[src/rtl/sr_cpu_core_if.sv]
// Shared single-port memory bus between the core (master) and a 512x16 memory (slave).
interface sr_cpu_core_if;
    logic [15:0] read_data;
    logic [1:0]  mem_cmd;
    logic [8:0]  mem_addr;
    logic [15:0] write_data;

    modport master (
        input  read_data,
        output mem_cmd,
        output mem_addr,
        output write_data
    );

    modport slave (
        output read_data,
        input  mem_cmd,
        input  mem_addr,
        input  write_data
    );
endinterface

[src/rtl/sr_cpu_core.sv]
// Multicycle 16-bit load/store core: decoder, control FSM, 8x16 register file, shifter/ALU,
// flags, PC and data-address register sharing one memory port for fetch and data.
module sr_cpu_core (
    input  logic          clk,
    input  logic          reset,
    sr_cpu_core_if.master mem,
    output logic [15:0]   out,
    output logic          N,
    output logic          V,
    output logic          Z
);
    typedef enum logic [4:0] {
        StRst, StIf1, StIf2, StUpc, StDec, StWimm, StGeta, StGetb, StExec,
        StWr, StAddr, StLda, StMem1, StMem2, StSdat, StMemw, StHalt
    } state_e;

    localparam logic [1:0] CmdNone  = 2'b00;
    localparam logic [1:0] CmdRead  = 2'b01;
    localparam logic [1:0] CmdWrite = 2'b10;

    state_e      state_q, state_d;
    logic [15:0] ir_q, ir_d, a_q, a_d, b_q, b_d, c_q, c_d;
    logic [8:0]  pc_q, pc_d, da_q, da_d;
    logic        n_q, n_d, v_q, v_d, z_q, z_d;
    logic [1:0]  cmd_q, cmd_d;
    logic        addr_sel_q, addr_sel_d;
    logic [15:0] rf_q [8];
    logic        rf_we;
    logic [2:0]  rf_waddr;
    logic [15:0] rf_wdata;

    logic [2:0]  opcode, rn, rd, rm;
    logic [1:0]  op, shift;
    logic [15:0] sximm8, sximm5, sh_b, alu_a, alu_b, alu_y;
    logic        is_movi, is_movr, is_alu, is_cmp, is_mvn, is_ldr, is_str, is_halt, is_mem;

    assign opcode  = ir_q[15:13];
    assign op      = ir_q[12:11];
    assign rn      = ir_q[10:8];
    assign rd      = ir_q[7:5];
    assign rm      = ir_q[2:0];
    assign sximm8  = {{8{ir_q[7]}}, ir_q[7:0]};
    assign sximm5  = {{11{ir_q[4]}}, ir_q[4:0]};
    assign is_movi = (opcode == 3'b110) && (op == 2'b10);
    assign is_movr = (opcode == 3'b110) && (op == 2'b00);
    assign is_alu  = (opcode == 3'b101);
    assign is_cmp  = is_alu && (op == 2'b01);
    assign is_mvn  = is_alu && (op == 2'b11);
    assign is_ldr  = (opcode == 3'b011) && (op == 2'b00);
    assign is_str  = (opcode == 3'b100) && (op == 2'b00);
    assign is_halt = (opcode == 3'b111);
    assign is_mem  = is_ldr || is_str;
    // Bits [4:3] of LDR/STR are immediate bits, not a shift code.
    assign shift   = is_mem ? 2'b00 : ir_q[4:3];

    always_comb begin
        case (shift)
            2'b01:   sh_b = {b_q[14:0], 1'b0};
            2'b10:   sh_b = {1'b0, b_q[15:1]};
            2'b11:   sh_b = {b_q[15], b_q[15:1]};
            default: sh_b = b_q;
        endcase
        alu_a = (is_movr || state_q == StSdat) ? 16'h0000 : a_q;
        alu_b = (state_q == StAddr) ? sximm5 : sh_b;
        alu_y = alu_a + alu_b;
        if (state_q == StExec && is_alu) begin
            case (op)
                2'b01:   alu_y = alu_a - alu_b;
                2'b10:   alu_y = alu_a & alu_b;
                2'b11:   alu_y = ~alu_b;
                default: alu_y = alu_a + alu_b;
            endcase
        end
    end

    always_comb begin
        state_d  = state_q;
        ir_d     = ir_q;
        a_d      = a_q;
        b_d      = b_q;
        c_d      = c_q;
        pc_d     = pc_q;
        da_d     = da_q;
        n_d      = n_q;
        v_d      = v_q;
        z_d      = z_q;
        rf_we    = 1'b0;
        rf_waddr = rd;
        rf_wdata = c_q;
        case (state_q)
            StRst: state_d = StIf1;
            StIf1: state_d = StIf2;
            StIf2: begin
                ir_d    = mem.read_data;
                state_d = StUpc;
            end
            StUpc: begin
                pc_d    = pc_q + 9'd1;
                state_d = StDec;
            end
            StDec: begin
                if (is_movi)                          state_d = StWimm;
                else if (is_movr || is_mvn)           state_d = StGetb;
                else if (is_alu || is_mem)            state_d = StGeta;
                else if (is_halt)                     state_d = StHalt;
                else                                  state_d = StIf1;
            end
            StWimm: begin
                rf_we    = 1'b1;
                rf_waddr = rn;
                rf_wdata = sximm8;
                state_d  = StIf1;
            end
            StGeta: begin
                a_d     = rf_q[rn];
                state_d = is_mem ? StAddr : StGetb;
            end
            StGetb: begin
                b_d     = rf_q[is_str ? rd : rm];
                state_d = is_str ? StSdat : StExec;
            end
            StExec: begin
                if (is_cmp) begin
                    z_d     = (alu_y == 16'h0000);
                    n_d     = alu_y[15];
                    v_d     = (alu_a[15] != alu_b[15]) && (alu_y[15] != alu_a[15]);
                    state_d = StIf1;
                end else begin
                    c_d     = alu_y;
                    state_d = StWr;
                end
            end
            StWr: begin
                rf_we   = 1'b1;
                state_d = StIf1;
            end
            StAddr: begin
                c_d     = alu_y;
                state_d = StLda;
            end
            StLda: begin
                da_d    = c_q[8:0];
                state_d = is_ldr ? StMem1 : StGetb;
            end
            StMem1: state_d = StMem2;
            StMem2: begin
                rf_we    = 1'b1;
                rf_wdata = mem.read_data;
                state_d  = StIf1;
            end
            StSdat: begin
                c_d     = alu_y;
                state_d = StMemw;
            end
            StMemw:  state_d = StIf1;
            StHalt:  state_d = StHalt;
            default: state_d = StRst;
        endcase

        // Bus outputs are registered, so they are decoded from the upcoming state.
        cmd_d      = CmdNone;
        addr_sel_d = 1'b1;
        case (state_d)
            StIf1, StIf2:   cmd_d = CmdRead;
            StMem1, StMem2: begin
                cmd_d      = CmdRead;
                addr_sel_d = 1'b0;
            end
            StMemw: begin
                cmd_d      = CmdWrite;
                addr_sel_d = 1'b0;
            end
            default: ;
        endcase
    end

    always_ff @(posedge clk) begin
        if (reset) begin
            state_q    <= StRst;
            pc_q       <= 9'd0;
            c_q        <= 16'h0000;
            da_q       <= 9'd0;
            n_q        <= 1'b0;
            v_q        <= 1'b0;
            z_q        <= 1'b0;
            cmd_q      <= CmdNone;
            addr_sel_q <= 1'b1;
        end else begin
            state_q    <= state_d;
            ir_q       <= ir_d;
            a_q        <= a_d;
            b_q        <= b_d;
            c_q        <= c_d;
            pc_q       <= pc_d;
            da_q       <= da_d;
            n_q        <= n_d;
            v_q        <= v_d;
            z_q        <= z_d;
            cmd_q      <= cmd_d;
            addr_sel_q <= addr_sel_d;
            if (rf_we) rf_q[rf_waddr] <= rf_wdata;
        end
    end

    assign mem.mem_cmd    = cmd_q;
    assign mem.mem_addr   = addr_sel_q ? pc_q : da_q;
    assign mem.write_data = c_q;
    assign out            = c_q;
    assign N              = n_q;
    assign V              = v_q;
    assign Z              = z_q;
endmodule

[src/flat_wrapper.sv]
// flat-port wrapper written by rule: the top's interface ports become plain ports
module sr_cpu_core_flat 
  (clk, reset, out, N, V, Z, mem_read_data, mem_mem_cmd, mem_mem_addr, mem_write_data);
  sr_cpu_core_if mem_i ();
  input  logic clk;
  input  logic reset;
  output logic [15:0] out;
  output logic N;
  output logic V;
  output logic Z;
  input wire logic [$bits(mem_i.read_data)-1:0] mem_read_data;
  output wire logic [$bits(mem_i.mem_cmd)-1:0] mem_mem_cmd;
  output wire logic [$bits(mem_i.mem_addr)-1:0] mem_mem_addr;
  output wire logic [$bits(mem_i.write_data)-1:0] mem_write_data;
  assign mem_i.read_data = mem_read_data;
  assign mem_mem_cmd = mem_i.mem_cmd;
  assign mem_mem_addr = mem_i.mem_addr;
  assign mem_write_data = mem_i.write_data;
  sr_cpu_core u_core (.clk(clk), .reset(reset), .mem(mem_i), .out(out), .N(N), .V(V), .Z(Z));
endmodule
[config.mk]
export PLATFORM = asap7
export DESIGN_NAME = sr_cpu_core_flat
export DESIGN_NICKNAME = d
export VERILOG_FILES = /design/src/rtl/sr_cpu_core_if.sv /design/src/rtl/sr_cpu_core.sv /design/src/flat_wrapper.sv
export SDC_FILE = /design/constraint.sdc
export NUM_CORES = 1
export LEC_CHECK = 0
export ABC_AREA = 1
export ABC_CLOCK_PERIOD_IN_PS = 1288
export BUFFER_PORTS_ARGS = -buffer_cell BUFx4_ASAP7_75t_R
export CORE_ASPECT_RATIO = 1.4
export CORE_MARGIN = 1
export CORE_UTILIZATION = 50
export CORNER = TC
export DETAILED_ROUTE_END_ITERATION = 10
export PLACE_DENSITY = 0.67
export SETUP_SLACK_MARGIN = 10.0
export SKIP_LAST_GASP = 1
export SYNTH_ARGS = -nofsm -noshare
export SYNTH_HDL_FRONTEND = slang
export SYNTH_SLANG_ARGS = --single-unit
[constraint.sdc]
# times in ps, capacitances in fF
create_clock -name clk -period 1288 [get_ports clk]
set_input_delay 257.6 -clock clk [delete_from_list [all_inputs] [get_ports clk]]
set_output_delay 257.6 -clock clk [all_outputs]
set_load 3 [all_outputs]
## Word-level counts from Yosys, hierarchy flattened

Memories as Yosys holds them, arrays and structs flattened. A register that Yosys moved wholly into a read port is not among the register bits.
Index checks and enable logic that the tools add are counted.

| storage, ports and cells | value |
|---|---|
| register bits after elaboration | 61 |
| RAM bits | 128 |
| bits of input ports | 18 |
| output and inout port bits | 46 |
| word-level logic and storage cells | 105 |
| memories | 1 |

| operators by class | value |
|---|---|
| add/subtract/negate cells | 3 |
| equality and inequality tests | 35 |
| muxes and demuxes | 27 |
| bitwise gates (word level) | 3 |
| reductions and logical operators | 26 |

Memory list:

| name | words | width | read ports | clocked after Yosys merged registers in | write ports | line | RTL |
|---|---|---|---|---|---|---|---|
| u_core.rf_q | 8 | 16 | 2 | 2 | 1 | sr_cpu_core.sv:27 | `logic [15:0] rf_q [8];` |

Operators with widths:

| kind | count |
|---|---|
| 16-bit one-hot mux with 3 select lines | 2 |
| 5-bit one-hot mux with 13 select lines | 1 |
| 16-bit 2-to-1 mux | 4 |
| 16-bit one-hot mux with 2 select lines | 2 |
| 5-bit by 4-bit equality test with 1-bit output, second input constant | 11 |
| 5-bit by 3-bit equality test with 1-bit output, second input constant | 4 |
| 5-bit 2-to-1 mux | 4 |
| 16-bit adder | 1 |
| 16-bit bitwise AND | 1 |
| 16-bit zero test | 1 |
| 16-bit NOT | 1 |
| 16-bit subtractor | 1 |
| 5-bit by 2-bit equality test with 1-bit output, second input constant | 3 |
| 3-bit equality test, second input constant | 4 |
| 4-bit 2-to-1 mux | 3 |
| 5-bit by 1-bit equality test with 1-bit output, second input constant | 2 |
| 2-bit AND reduction | 5 |
| 9-bit by 1-bit adder with 9-bit output, second input constant | 1 |
| 3-bit 2-to-1 mux | 3 |
| 9-bit 2-to-1 mux | 1 |
| 2-bit equality test, second input constant | 4 |
| 1-bit logical AND | 8 |
| 3-bit OR reduction | 2 |
| 5-bit equality test, second input constant | 1 |
| other kinds (15) | 24 |

## Depth between registers and ports, before layout

Gate-level depths: netlist (run 1).

| depth | value |
|---|---|
| depth in word-level cells | 12 |
| depth in mapped cells | 24 |
| depth with buffers taken out | 23 |

## Worst setup path before layout (run 1)

No wires, ideal clock.

| path | value |
|---|---|
| path type | register to register |
| start point | register u_core.ir_q[14] |
| end point | register u_core.z_q (netlist: u_core.Z) |
| setup time | 21.6 ps |
| arrival time | 553.1 ps |
| data required time | 1266.4 ps |
| setup slack | 713.4 ps |
| stages on the path, launching flop included | 22 |
| path buffers | 1 |
| period minus slack after synthesis | 574.6 ps |
| cells stage by stage | DFFHQNx1 > INVx1 > NOR2x1 > NAND2x1 > NAND3x1 > BUFx3 > OAI21x1 > NOR2x1 > AOI21x1 > FAx1 > OAI21x1 > AOI21x1 > FAx1 > INVx1 > NOR3x1 > NOR2x1 > AND2x2 > NOR2x1 > AOI21x1 > NOR3x1 > NAND3x1 > AOI21x1 |

| on the way | value |
|---|---|
| cells in the longest elaborated chain, start to end | 11 |
| elaborated cells between the ends (all ways) | 26 |
| those cells by class | add/sub: 2; eq/ne: 7; mux: 6; bitwise: 2; reduce/logical: 9 |

Ends and longest elaborated chain:

| element | line | RTL |
|---|---|---|
| start, declared | sr_cpu_core.sv:22 | `logic [15:0] ir_q, ir_d, a_q, a_d, b_q, b_d, c_q, c_d;` |
| start signal, assigned | sr_cpu_core.sv:190 | `ir_q <= ir_d;` |
| 3-bit by 2-bit equality test with 1-bit output / 3-bit equality test (equally long branches) | sr_cpu_core.sv:49, sr_cpu_core.sv:50 |  |
| 1-bit logical AND (on tied branches) | sr_cpu_core.sv:49, sr_cpu_core.sv:50 |  |
| 1-bit logical OR | sr_cpu_core.sv:52 | `assign is_mem = is_ldr \|\| is_str;` |
| 2-bit 2-to-1 mux | sr_cpu_core.sv:54 | `assign shift = is_mem ? 2'b00 : ir_q[4:3];` |
| 2-bit equality test / 2-bit by 1-bit equality test with 1-bit output (equally long branches) | sr_cpu_core.sv:57 | `case (shift)` |
| 16-bit one-hot mux with 3 select lines | sr_cpu_core.sv:57 |  |
| 16-bit 2-to-1 mux | sr_cpu_core.sv:64 | `alu_b = (state_q == StAddr) ? sximm5 : sh_b;` |
| 16-bit adder, or another cell as far along | sr_cpu_core.sv:65, sr_cpu_core.sv:71 |  |
| 16-bit one-hot mux with 3 select lines | sr_cpu_core.sv:67 | `case (op)` |
| 16-bit 2-to-1 mux | sr_cpu_core.sv:66 | `if (state_q == StExec && is_alu) begin` |
| 16-bit zero test | sr_cpu_core.sv:124 | `z_d = (alu_y == 16'h0000);` |
| end signal, assigned | sr_cpu_core.sv:198 | `z_q <= z_d;` |
| end, declared | sr_cpu_core.sv:24 | `logic n_q, n_d, v_q, v_d, z_q, z_d;` |

Several ways; a longest one is shown, not always the timed one.
A chain may end at the register's enable or synchronous reset.

## Worst setup path after layout (run 1)

| path | value |
|---|---|
| start point | register u_core.state_q[1] |
| end point | register u_core.z_q (netlist: u_core.Z) |

| on the way | value |
|---|---|
| cells in the longest elaborated chain, start to end | 7 |
| elaborated cells between the ends (all ways) | 15 |
| those cells by class | add/sub: 2; eq/ne: 3; mux: 4; bitwise: 2; reduce/logical: 4 |

Ends and longest elaborated chain:

| element | line | RTL |
|---|---|---|
| start, declared | sr_cpu_core.sv:21 | `state_e state_q, state_d;` |
| start signal, assigned | sr_cpu_core.sv:179 | `state_q <= StRst;` |
| start signal, assigned | sr_cpu_core.sv:189 | `state_q <= state_d;` |
| 5-bit by 4-bit equality test with 1-bit output | sr_cpu_core.sv:63 | `alu_a = (is_movr \|\| state_q == StSdat) ? 16'h0000 : a_q;` |
| 1-bit logical OR | sr_cpu_core.sv:63 |  |
| 16-bit 2-to-1 mux | sr_cpu_core.sv:63 |  |
| 16-bit adder, or another cell as far along | sr_cpu_core.sv:65, sr_cpu_core.sv:71 |  |
| 16-bit one-hot mux with 3 select lines | sr_cpu_core.sv:67 |  |
| 16-bit 2-to-1 mux | sr_cpu_core.sv:66 |  |
| 16-bit zero test | sr_cpu_core.sv:124 |  |

Several ways; a longest one is shown, not always the timed one.

==> metrics.yaml, run 1 <==
sta:
  slew_headroom: 0.173
  slew_viol_final: 0
  period_needed_ps: 703
  tightestPinTransition_ps: 265
  grt_setup_unrepaired: "false"
  hold_viol_final: 0
  holdWs_ps: 53.4
  period_share: 0.546
  setup-violations-final: 0
  skew_ps: 9.02
  fin_setup_tns_ps: 0
  fmax_mhz: 1420
critical_path:
  r2r_slack_ps: 585
  slowest_stage: "INVx2"
  crit_required_ps: 1353
  arrival_ps: 768
  crit_type: "reg -> reg"
  reg2reg_to: "u_core.Z"
  path_max_fanout: 33
  critical_path.startpoint: "u_core.state_q[1]"
  cpPeakStageDelay_ps: 101
  crit_top_cell: "NAND2x1"
  rr_worst_depth: 19
  crit_family: "simple AND/OR/NAND/NOR gates"
  rr_startpoint: "u_core.state_q[1]"
  path_cells: "INVx1 -> AND3x1 -> AND3x1 -> BUFx3 -> INVx2 -> NAND2x1 -> XOR2x2 -> NOR2x1 -> NAND2x1 -> NOR2x1 -> NAND2x1 -> NAND2x1 -> AOI21x1 -> NAND2x1 -> OAI21x1 -> NAND2x1 -> NOR2x1 -> NAND3x1 -> AOI21x1"
  critPathBufInv: 3
  start_kind: "flop"
  end_kind: "flop"
run_status:
  status: "completed"
synthesis:
  synth_common_cells: "494 x AO21x1, 263 x NOR2x1, 221 x DFFHQNx1"
  ys_ff_latch: 221
  synth-main-ff-cell: "DFFHQNx1"
  synth.avg_cell_area_um2: 0.114
  ys_seq_area_frac: 0.285
  synth_top_area_cell: "DFFHQNx1"
  syn_inst: 1983
  syn_nets: 2004
  synth.distinct_cells: 44
  yosys_warnings: 1
  yosysMostFrequentCell: "AO21x1"
  synth_top_area_share: 0.285
  netlist_area_um2: 226
  async_flop_share: 0
  yosys-top-cells-area: "DFFHQNx1 28%, AO21x1 19%, NOR2x1 10%, OAI21x1 5.7%, AOI21x1 5.1%"
placement:
  io_buffer_count: 63
  place.detailed.hpwl_mm: 4.05
  place.gp.congestion: 0.600
finish:
  fin_nets: 1961
  antenna_cells: 0
  drive_above_1_share: 0.140
  area_growth_syn_to_layout_pct: 3.58
hold_path:
  holdPathEnd: "u_core.b_q[14]"
  whs_path_depth: 1
  hold_class: "reg -> reg"
  min-delay-start: "u_core.b_q[14]"
routing:
  wl_per_cell_um: 2.63
  drc: 0
  vias: 17000
  m4_length_um: 454
  vias_per_cell: 8.00
  firstDrtPassIters: 3
  antenna_left: 0
  dr.first_iter.drc_count: 309
  drt-total-wl_mm: 5.60
  wl_m2_mm: 1.91
  wl_m3_mm: 3.09
clocking:
  cts.sinks: 221
  clk_path_buf_depth: 3
  numCtsBuffers: 14
  cts_setup_buffers: 0
  cts_tree: "built"
  htreeDepth: 1
  cts-root-buf: "BUFx8"
  holdBufCountCts: 0
  clk_pin_slew_ps: 21
  clk_latency_ps: 85
  cts_resized: 0
floorplanning:
  die_area_um2: 543
  placement_rows: 92
  io-pin-count: 64
  initial_core_util: 0.508
  die_y_um: 27.2
  core_area_um2: 445
  die_x_um: 20.0
pwr:
  ir_worst_vdd_uv: 1990
  p_leak_uw: 0.194
  p_per_area_mw_per_mm2: 6640
run:
  max_cap_viol_count: 0
global_route:
  grt_pass1_vias: 15300
  grt.overflow.total: 0
  grt_pass1_wl_mm: 8.46
  grt_max_degree: 66
  grt_usage: 0.123
-- stage by stage --
stage	util	cells	area [um^2]	total power, uW	setup slack [ps]
global route	0.526	2131	234	1610	572
finish	0.526	2131	234	1560	585
floorplan	-	1983	226	1290	713
global placement	0.514	2108	229	1390	620
CTS	0.526	2131	234	1550	605
detailed placement	0.514	2108	229	1400	607
-- registers in the layout, summed over array words and instances (netlist names) --
| name | cells |
|---|---|
| u_core.N | 1 |
| u_core.V | 1 |
| u_core.pc_q | 9 |
| u_core.b_q | 16 |
| u_core.state_q | 5 |
| u_core.Z | 1 |
| u_core.ir_q | 16 |
| u_core.rf_q | 128 |
| u_core.da_q | 9 |
| u_core.mem.write_data | 16 |
| u_core.mem.mem_cmd | 2 |
| u_core.a_q | 16 |
| u_core.addr_sel_q | 1 |
-- metal layers --
layer	track usage	part of all wire	up-vias
M7	0	0	-
M6	0	0	0
M5	0.0244	0.026	0
M4	0.0161	0.081	108
M3	0.290	0.55	941
M2	0.255	0.34	9403
M1	-	-	6591
-- where the power goes --
| part | leakage (uW) | internal (uW) | switching [uW] |
|---|---|---|---|
| sequential | 0.0500 | 252 | 40.7 |
| clock | 0.00782 | 79.7 | 74.2 |
| combinational | 0.137 | 414 | 694 |
-- final cells by class --
| class | instances | area, um^2 |
|---|---|---|
| Sequential cell | 221 | 64.5 |
| Fill cell | 2414 | 211 |
| Inverter | 193 | 8.70 |
| Multi-Input combinational cell | 1426 | 142 |
| Tap cell | 184 | 5.37 |
| Timing Repair Buffer | 84 | 8.27 |
| Clock inverter | 3 | 0.496 |
| Clock buffer | 20 | 4.91 |
-- cells in the final DEF, fill, tap and decap left out, types with 5 or more instances in the layout --
cell type / instances
NAND3x1: 35
AO32x1: 10
BUFx3: 21
OR3x1: 10
OAI21x1: 111
AOI22x1: 5
AO221x1: 13
OA21x2: 49
NAND2x2: 12
OA211x2: 6
NOR2x1: 263
AOI21x1: 98
OAI22x1: 30
NAND2x1: 109
AND2x2: 48
BUFx4: 63
DFFHQNx1: 220
XOR2x2: 9
INVx2: 11
INVx1: 179
NOR3x1: 9
AND3x1: 74
AO21x1: 493
NOR2x2: 12
BUFx16f: 12
-- worst max-delay path by stage --
stage                to  slack (ps)  cells past startpoint
6_report       u_core.Z         585                     19
5_1_grt        u_core.Z         572                     19
2_1_floorplan  u_core.Z         713                     21
3_5_place_dp   u_core.Z         607                     19
3_3_place_gp   u_core.Z         620                     19
4_1_cts        u_core.Z         605                     19
-- logic make-up (layout without fill, tap and decap cells) --
| family | Yosys count | in the layout | synth area share |
|---|---|---|---|
| xor gates and xnor gates | 10 | 10 | 0.00709 |
| adders and majority gates | 5 | 5 | 0.00387 |
| buffers and inverters | 336 | 300 | 0.0870 |
| and+or+nand+nor | 588 | 588 | 0.252 |
| AOI/OAI and AO/OA | 823 | 823 | 0.365 |
| DFF | 221 | 221 | 0.285 |
-- worst reg2reg max path, stage delays in order (launching register included) --
cell and delay, ps:
DFFHQNx1 66, INVx1 20, AND3x1 52, AND3x1 36, BUFx3 44, INVx2 118
NAND2x1 85, XOR2x2 50, NOR2x1 35, NAND2x1 26, NOR2x1 17, NAND2x1 19
NAND2x1 14, AOI21x1 15, NAND2x1 17, OAI21x1 15, NAND2x1 15, NOR2x1 16
NAND3x1 12, AOI21x1 13
No activity file was read; power rests on OpenSTA's default activity.
==> inputs of run 2 (changes only) <==
--- a/config.mk
+++ b/config.mk
@@ -6,14 +6,14 @@
 export NUM_CORES = 1
 export LEC_CHECK = 0
 export ABC_AREA = 1
-export ABC_CLOCK_PERIOD_IN_PS = 1288
+export ABC_CLOCK_PERIOD_IN_PS = 640
 export BUFFER_PORTS_ARGS = -buffer_cell BUFx4_ASAP7_75t_R
 export CORE_ASPECT_RATIO = 1.4
 export CORE_MARGIN = 1
 export CORE_UTILIZATION = 50
 export CORNER = TC
 export DETAILED_ROUTE_END_ITERATION = 10
-export PLACE_DENSITY = 0.67
+export PLACE_DENSITY = 0.69
 export SETUP_SLACK_MARGIN = 10.0
 export SKIP_LAST_GASP = 1
 export SYNTH_ARGS = -nofsm -noshare
==> constraint.sdc (replaced) <==
# times in ps, capacitances in fF
create_clock -name clk -period 640 [get_ports clk]
set_input_delay 128 -clock clk [delete_from_list [all_inputs] [get_ports clk]]
set_output_delay 128 -clock clk [all_outputs]
set_load 3 [all_outputs]
==> run 2 against run 1 <==
Against the previous run: first-iteration DRC count fell by 2.6%; clock skew barely moved; highest routed layer is now M6; final cell count rose by 0.47%; core utilization rose by 0.098 points; sequential cell count did not move; non-clock buffer count rose by 12; via count rose by 0.65%; sequential share of layout area barely moved.
==> metrics.yaml, run 2 (synthesis results as in run 1) <==
run_status:
  status: "completed"
finish:
  seq_area_um2: 64.5  # about the same
  top_register: "u_core.rf_q"
  fin_cells: 2141  # +0.47%
  final_common_cell: "AO21x1"
  largest_register_ffs: 128  # unchanged
  fin_nets: 1972  # +0.56%
  multi_input_area_um2: 142  # unchanged
  area_growth_syn_to_layout_pct: 3.77
  final_cell_mix: "493 x AO21x1, 263 x NOR2x1, 219 x DFFHQNx1, 179 x INVx1, 111 x OAI21x1"
  drive_above_1_share: 0.145  # +0.00490
  fillers: 2351  # -2.6%
  antenna_cells: 0  # unchanged
clocking:
  cts_tree: "built"
  cts-root-buf: "BUFx8"
  cts_setup_buffers: 0  # unchanged
  clk_pin_slew_ps: 17  # -4 ps
  clk_path_buf_depth: 3  # unchanged
  htreeDepth: 1  # unchanged
  numCtsBuffers: 13  # -1
  cts.sinks: 221  # unchanged
  clk_latency_ps: 84  # about the same
routing:
  m4_length_um: 451  # -0.66%
  vias_per_cell: 8.01  # +0.18%
  wl_per_cell_um: 2.64  # +0.44%
  dr.first_iter.drc_count: 301  # -2.6%
  drc: 0  # unchanged
  vias: 17200  # +0.65%
  firstDrtPassIters: 4  # +1
  wl_m3_mm: 3.18  # +2.8%
  wl_m2_mm: 1.88  # -1.6%
  antenna_left: 0  # unchanged
  drt-total-wl_mm: 5.65  # +0.91%
global_route:
  grt_pass1_wl_mm: 8.46  # about the same
  grt_max_degree: 66  # unchanged
  grt.overflow.total: 0  # unchanged
  grt_pass1_vias: 15300  # +0.10%
  grt_usage: 0.123  # +0.000347
critical_path:
  cp.depth: 23  # +4
  crit_family: "simple AND/OR/NAND/NOR gates"
  path_cells: "INVx4 -> NOR2x2 -> INVx2 -> NOR2x2 -> NOR3x1 -> BUFx3 -> NAND2x1 -> OAI21x1 -> OAI21x1 -> NAND2x1 -> XOR2x2 -> NOR2x1 -> NAND2x1 -> NOR2x1 -> NAND2x1 -> NAND2x1 -> AOI21x1 -> NAND2x1 -> OAI21x1 -> NAND2x1 -> NOR2x1 -> NAND3x1 -> AOI21x1"
  crit_type: "reg -> reg"
  rr_worst_depth: 23  # +4
  reg2reg_to: "u_core.Z"
  crit_required_ps: 707  # -646 ps
  critPathBufInv: 3  # unchanged
  cpPeakStageDelay_ps: 74  # -26 ps
  crit_top_cell: "NAND2x1"
  path_max_fanout: 8  # -76%
  r2r_slack_ps: 34  # -552 ps
  slowest_stage: "DFFHQNx1"
  start_kind: "flop"
  rr_startpoint: "u_core.ir_q[13]"
  end_kind: "flop"
  arrival_ps: 674  # -95 ps
placement:
  dp.cells: 2120  # +0.57%
  place.gp.congestion: 0.596  # -0.57%
  io_buffer_count: 63  # unchanged
  place.detailed.hpwl_mm: 4.07  # +0.56%
pwr:
  internal_power_uw: 1490  # +100%
  finalPower_uw: 3120  # +100%
  ir_worst_vdd_uv: 5430  # +170%
  pwr-share-seq: 0.190  # +0.002
  p_per_area_mw_per_mm2: 13300  # +100%
  swShare: 0.522  # +0.00178
  clkPwrFrac: 0.093  # -0.006
  combPwrFrac: 0.717  # +0.004
  p_leak_uw: 0.196  # +0.77%
  p_switching_uw: 1630  # +100%
sta:
  fin_setup_tns_ps: 0  # unchanged
  period_share: 0.948  # +0.402
  slew_viol_final: 0  # unchanged
  setup-violations-final: 0  # unchanged
  hold_viol_final: 0  # unchanged
  grt_setup_unrepaired: "false"
  tightestPinTransition_ps: 279  # +14.7 ps
  skew_ps: 9.06  # +0.0376 ps
  period_needed_ps: 606  # -96.3 ps
  fmax_mhz: 1650  # +16%
  slew_headroom: 0.127  # -0.0459
floorplanning:
  placement_rows: 92  # unchanged
  initial_core_util: 0.508  # unchanged
  die_x_um: 20.0  # unchanged
  die_y_um: 27.2  # unchanged
  io-pin-count: 64  # unchanged
  core_area_um2: 445  # unchanged
  die_area_um2: 543  # unchanged
run:
  max_cap_viol_count: 0  # unchanged
hold_path:
  holdPathEnd: "u_core.b_q[14]"
  min-delay-start: "u_core.b_q[14]"
  hold_class: "reg -> reg"
  whs_path_depth: 1  # unchanged
==> run 2: changes by cell type in the layout (fill, tap and decap cells not counted), moves of 2 or more <==
| cell | previous run | this run |
|---|---|---|
| BUFx3 | 21 | 32 |
| BUFx4f | 4 | 1 |
| BUFx10 | 0 | 2 |
| BUFx16f | 12 | 10 |
==> run 2: metal layers <==
metal / up-vias / part of all wire / track usage
M1: 6614 / - / -
M2: 9476 / 0.33 / 0.247
M3: 954 / 0.56 / 0.299
M4: 107 / 0.080 / 0.0161
M5: 2 / 0.024 / 0.0233
M6: 0 / 0.00053 / 0
M7: - / 0 / 0
==> run 2: worst max path at each step <==
stage,start,end,slack (ps)
finish,u_core.ir_q[13],u_core.Z,34
global route,u_core.ir_q[13],u_core.Z,10
CTS,u_core.ir_q[12],u_core.Z,37
detailed placement,u_core.ir_q[12],u_core.Z,39
global placement,u_core.ir_q[12],u_core.Z,45
floorplan,u_core.ir_q[14],u_core.Z,65
==> run 2: layout make-up <==
class                           count  share of cell area
Sequential cell                   221               0.275
Clock inverter                      4             0.00168
Multi-Input combinational cell   1426               0.605
Clock buffer                       17              0.0184
Tap cell                          184              0.0229
Inverter                          193              0.0371
Timing Repair Buffer               96              0.0399
==> run 2: power groups by stage <==
stage          Sequential (uW)  Clock, uW  Combinational [uW]
2_1_floorplan              574          0                2010
3_3_place_gp               604          0                2200
3_5_place_dp               604          0                2220
4_1_cts                    591        292                2220
5_1_grt                    595        301                2320
6_report                   592        289                2230
==> run 2: timing repair <==
item,in CTS,in global routing
hold buffers,0,0
resized for setup,0,1
setup endpoints to repair,0,1
==> run 2: metrics by stage <==
stage          hold slack (ps)  utilization  instance area (um^2)  setup slack [ps]
2_1_floorplan             50.9            -                   226              65.4
5_1_grt                   55.1        0.527                   235              10.3
4_1_cts                   53.5        0.527                   235              37.2
6_report                  53.2        0.527                   235              33.5
3_5_place_dp              53.3        0.517                   230              38.9
3_3_place_gp              53.2        0.517                   230              44.8
==> inputs of run 3 (changes only) <==
--- a/config.mk
+++ b/config.mk
@@ -5,7 +5,6 @@
 export SDC_FILE = /design/constraint.sdc
 export NUM_CORES = 1
 export LEC_CHECK = 0
-export ABC_AREA = 1
 export ABC_CLOCK_PERIOD_IN_PS = 640
 export BUFFER_PORTS_ARGS = -buffer_cell BUFx4_ASAP7_75t_R
 export CORE_ASPECT_RATIO = 1.4
==> run 3 against run 2 <==
Against the previous run: synthesized cell count rose by 0.55%; highest routed layer is now M5; sequential share of layout area decreased by 1.2 points; die area is 3.2% higher; first-iteration DRC count grew 46%; via count rose by 6.0%; final cell count increased by 1.3%; maximum frequency is 4.2% lower; wire length up 4.6%.
==> metrics.yaml, run 3 <==
run_status:
  status: "completed"
pwr:
  p_leak_uw: 0.229  # +17%
  p_per_area_mw_per_mm2: 9580  # -28%
  ir_worst_vdd_uv: 2580  # -53%
  clkPwrFrac: 0.132  # +0.039
  combPwrFrac: 0.628  # -0.089
  pwr-share-seq: 0.240  # +0.050
  p_switching_uw: 972  # -40%
  swShare: 0.414  # -0.108
  internal_power_uw: 1380  # -7.5%
hold_path:
  whs_path_depth: 1  # unchanged
  min-delay-start: "u_core.b_q[12]"
  hold_class: "reg -> reg"
  holdPathEnd: "u_core.b_q[12]"
clocking:
  cts-root-buf: "BUFx8"
  cts_tree: "built"
  htreeDepth: 1  # unchanged
  clk_latency_ps: 85  # about the same
  clk_path_buf_depth: 3  # unchanged
  clk_pin_slew_ps: 17  # about the same
  holdBufCountCts: 0  # unchanged
  numCtsBuffers: 14  # +1
  cts.sinks: 221  # unchanged
critical_path:
  critPathBufInv: 4  # +1
  path_cells: "INVx3 -> OR3x1 -> BUFx3 -> NAND2x1 -> AO221x1 -> OA21x2 -> FAx1 -> INVx1 -> OA31x2 -> AO32x1 -> NAND2x1 -> FAx1 -> INVx1 -> OR5x1 -> AO211x2 -> NAND2x1 -> AO32x1 -> AOI211x1 -> AOI211x1 -> AND5x1 -> AO31x2"
  rr_worst_depth: 21  # -8.7%
  cpPeakStageDelay_ps: 68  # -6 ps
  path_max_fanout: 6  # -2
  rr_startpoint: "u_core.ir_q[15]"
  end_kind: "flop"
  start_kind: "flop"
  arrival_ps: 704  # +31 ps
  crit_required_ps: 712  # +4 ps
  reg2reg_to: "u_core.Z"
  crit_family: "compound AO/OA/AOI/OAI gates"
  r2r_slack_ps: 7  # -26 ps
  slowest_stage: "DFFHQNx1"
  critical_path.startpoint: "u_core.ir_q[15]"
  crit_top_cell: "NAND2x1"
  crit_type: "reg -> reg"
synthesis:
  synth.distinct_cells: 47  # +6.8%
  ys_ff_latch: 221  # unchanged
  async_flop_share: 0  # unchanged
  yosysMostFrequentCell: "NAND2x1"
  netlist_area_um2: 234  # +3.5%
  syn_inst: 1994  # +0.55%
  synth_top_area_cell: "DFFHQNx1"
  ys_seq_area_frac: 0.275  # -0.00963
  synth.avg_cell_area_um2: 0.117  # +2.9%
  synth-main-ff-cell: "DFFHQNx1"
  yosys_warnings: 1  # unchanged
  syn_nets: 2015  # +0.55%
  synth_common_cells: "316 x NAND2x1, 221 x DFFHQNx1, 221 x OA21x2"
  yosys-top-cells-area: "DFFHQNx1 28%, NAND2x1 12%, OA21x2 9.6%, OA211x2 7.5%, AO21x1 5.4%"
  synth_top_area_share: 0.275  # -0.00963
global_route:
  grt_pass1_wl_mm: 8.85  # +4.6%
  grt_usage: 0.124  # +0.00131
  grt_max_degree: 84  # +27%
  grt.overflow.total: 0  # unchanged
  grt_pass1_vias: 16200  # +5.4%
sta:
  hold_viol_final: 0  # unchanged
  setup-violations-final: 0  # unchanged
  period_share: 0.989  # +0.0411
  slew_viol_final: 0  # unchanged
  fmax_mhz: 1580  # -4.2%
  skew_ps: 9.44  # +0.389 ps
  fin_setup_tns_ps: 0  # unchanged
  period_needed_ps: 633  # +26.3 ps
  grt_setup_unrepaired: "true"
  holdWs_ps: 57.0  # +3.77 ps
  slew_headroom: 0.420  # +0.293
  tightestPinTransition_ps: 186  # -93.6 ps
placement:
  dp.cells: 2141  # +0.99%
  io_buffer_count: 63  # unchanged
  place.detailed.hpwl_mm: 4.34  # +6.6%
  place.gp.congestion: 0.629  # +5.5%
floorplanning:
  die_area_um2: 560  # +3.2%
  die_x_um: 20.3  # +1.6%
  die_y_um: 27.6  # +1.6%
  core_area_um2: 463  # +4.0%
  placement_rows: 94  # +2.2%
  io-pin-count: 64  # unchanged
  initial_core_util: 0.506  # -0.00255
finish:
  fin_cells: 2168  # +1.3%
  fillers: 2453  # +4.3%
  drive_above_1_share: 0.375  # +0.230
  top_register: "u_core.rf_q"
  largest_register_ffs: 128  # unchanged
  area_growth_syn_to_layout_pct: 4.71
  fin_nets: 1994  # +1.1%
  final_common_cell: "NAND2x1"
  final_cell_mix: "316 x NAND2x1, 221 x OA21x2, 219 x DFFHQNx1, 151 x OA211x2, 142 x AO21x1"
  antenna_cells: 0  # unchanged
routing:
  wl_per_cell_um: 2.73  # +3.3%
  vias_per_cell: 8.39  # +4.7%
  antenna_left: 0  # unchanged
  dr.first_iter.drc_count: 439  # +46%
  firstDrtPassIters: 4  # unchanged
  vias: 18200  # +6.0%
  drc: 0  # unchanged
  drt-total-wl_mm: 5.91  # +4.6%
run:
  max_cap_viol_count: 0  # unchanged
[run 3: changes by cell type after synthesis, sizes merged, moves of 37 or more]
cell,change
AND2,+40
AO21,-349
AOI21,-50
INV,-51
NAND2,+195
NOR2,-223
OA21,+172
OA211,+145
OAI21,-77
OR2,+37
OR3,+94
[run 3: kinds of logic (layout without fill, tap and decap cells)]
family / count (synthesis) / after routing / synth area share
flip-flops: 221 / 221 / 0.275
adder cells (fa/ha/maj): 16 / 16 / 0.00990
XOR/XNOR: 25 / 25 / 0.0172
AO/OA/AOI/OAI: 714 / 714 / 0.345
AND/OR/NAND/NOR: 704 / 704 / 0.270
buffers and inverters: 314 / 300 / 0.0826
[run 3: worst register-to-register path, stage by stage (launching register included)]
cell	delay (ps)
DFFHQNx1	68
INVx3	17
OR3x1	33
BUFx3	25
NAND2x1	14
AO221x1	36
OA21x2	29
FAx1	32
INVx1	20
OA31x2	30
AO32x1	31
NAND2x1	15
FAx1	27
INVx1	19
OR5x1	41
AO211x2	28
NAND2x1	20
AO32x1	29
AOI211x1	24
AOI211x1	19
AND5x1	44
AO31x2	22
[run 3: final cells by class]
cell class              instances  area [um^2]  area share
clock buffers                  21         4.99      0.0203
clock inverters                 2        0.452     0.00184
inverters                     142         6.37      0.0260
multi-input cells            1459          150       0.614
flip-flops and latches        221         64.5       0.263
well taps                     188         5.48      0.0224
repair buffers                135         13.0      0.0530
[run 3: power groups by stage]
stage                     clock network (uW)  logic, uW  registers (uW)
after global routing                     324       1530             566
after global placement                     0       1450             575
final                                    310       1480             563
after detailed placement                   0       1460             576
after CTS                                312       1460             563
after floorplan                            0       1310             554
[run 3: what timing repair did]
item / CTS / global route
pin swaps: 2 / 1
resized for setup: 0 / 4
endpoints found under the setup margin: 1 / 5
setup buffers: 2 / 2
hold endpoints to repair: 0 / 0
[run 3: how the worst max path moves through the flow]
| stage | slack [ps] | endpoint | cells after the start |
|---|---|---|---|
| 2_1_floorplan | -15 | u_core.Z | 23 |
| 3_3_place_gp | 10 | u_core.Z | 20 |
| 3_5_place_dp | 5 | u_core.Z | 20 |
| 4_1_cts | 13 | u_core.V | 14 |
| 5_1_grt | -13 | u_core.Z | 21 |
| 6_report | 7 | u_core.Z | 21 |
[run 3: stage by stage]
| stage | power (uW) | util | setup WS, ps | cell area [um^2] |
|---|---|---|---|---|
| floorplan | 1860 | - | -14.9 | 234 |
| global placement | 2020 | 0.517 | 10.1 | 239 |
| detailed placement | 2030 | 0.517 | 4.60 | 239 |
| CTS | 2340 | 0.529 | 12.8 | 245 |
| global route | 2420 | 0.529 | -12.7 | 245 |
| finish | 2350 | 0.529 | 7.23 | 245 |
[run 3: routing by layer]
metal | global-route usage | wire [um]
M7 | 0 | 0
M2 | 0.260 | 1980
M4 | 0.0173 | 518
M6 | 0 | 0
M3 | 0.289 | 3210
M5 | 0.0287 | 197
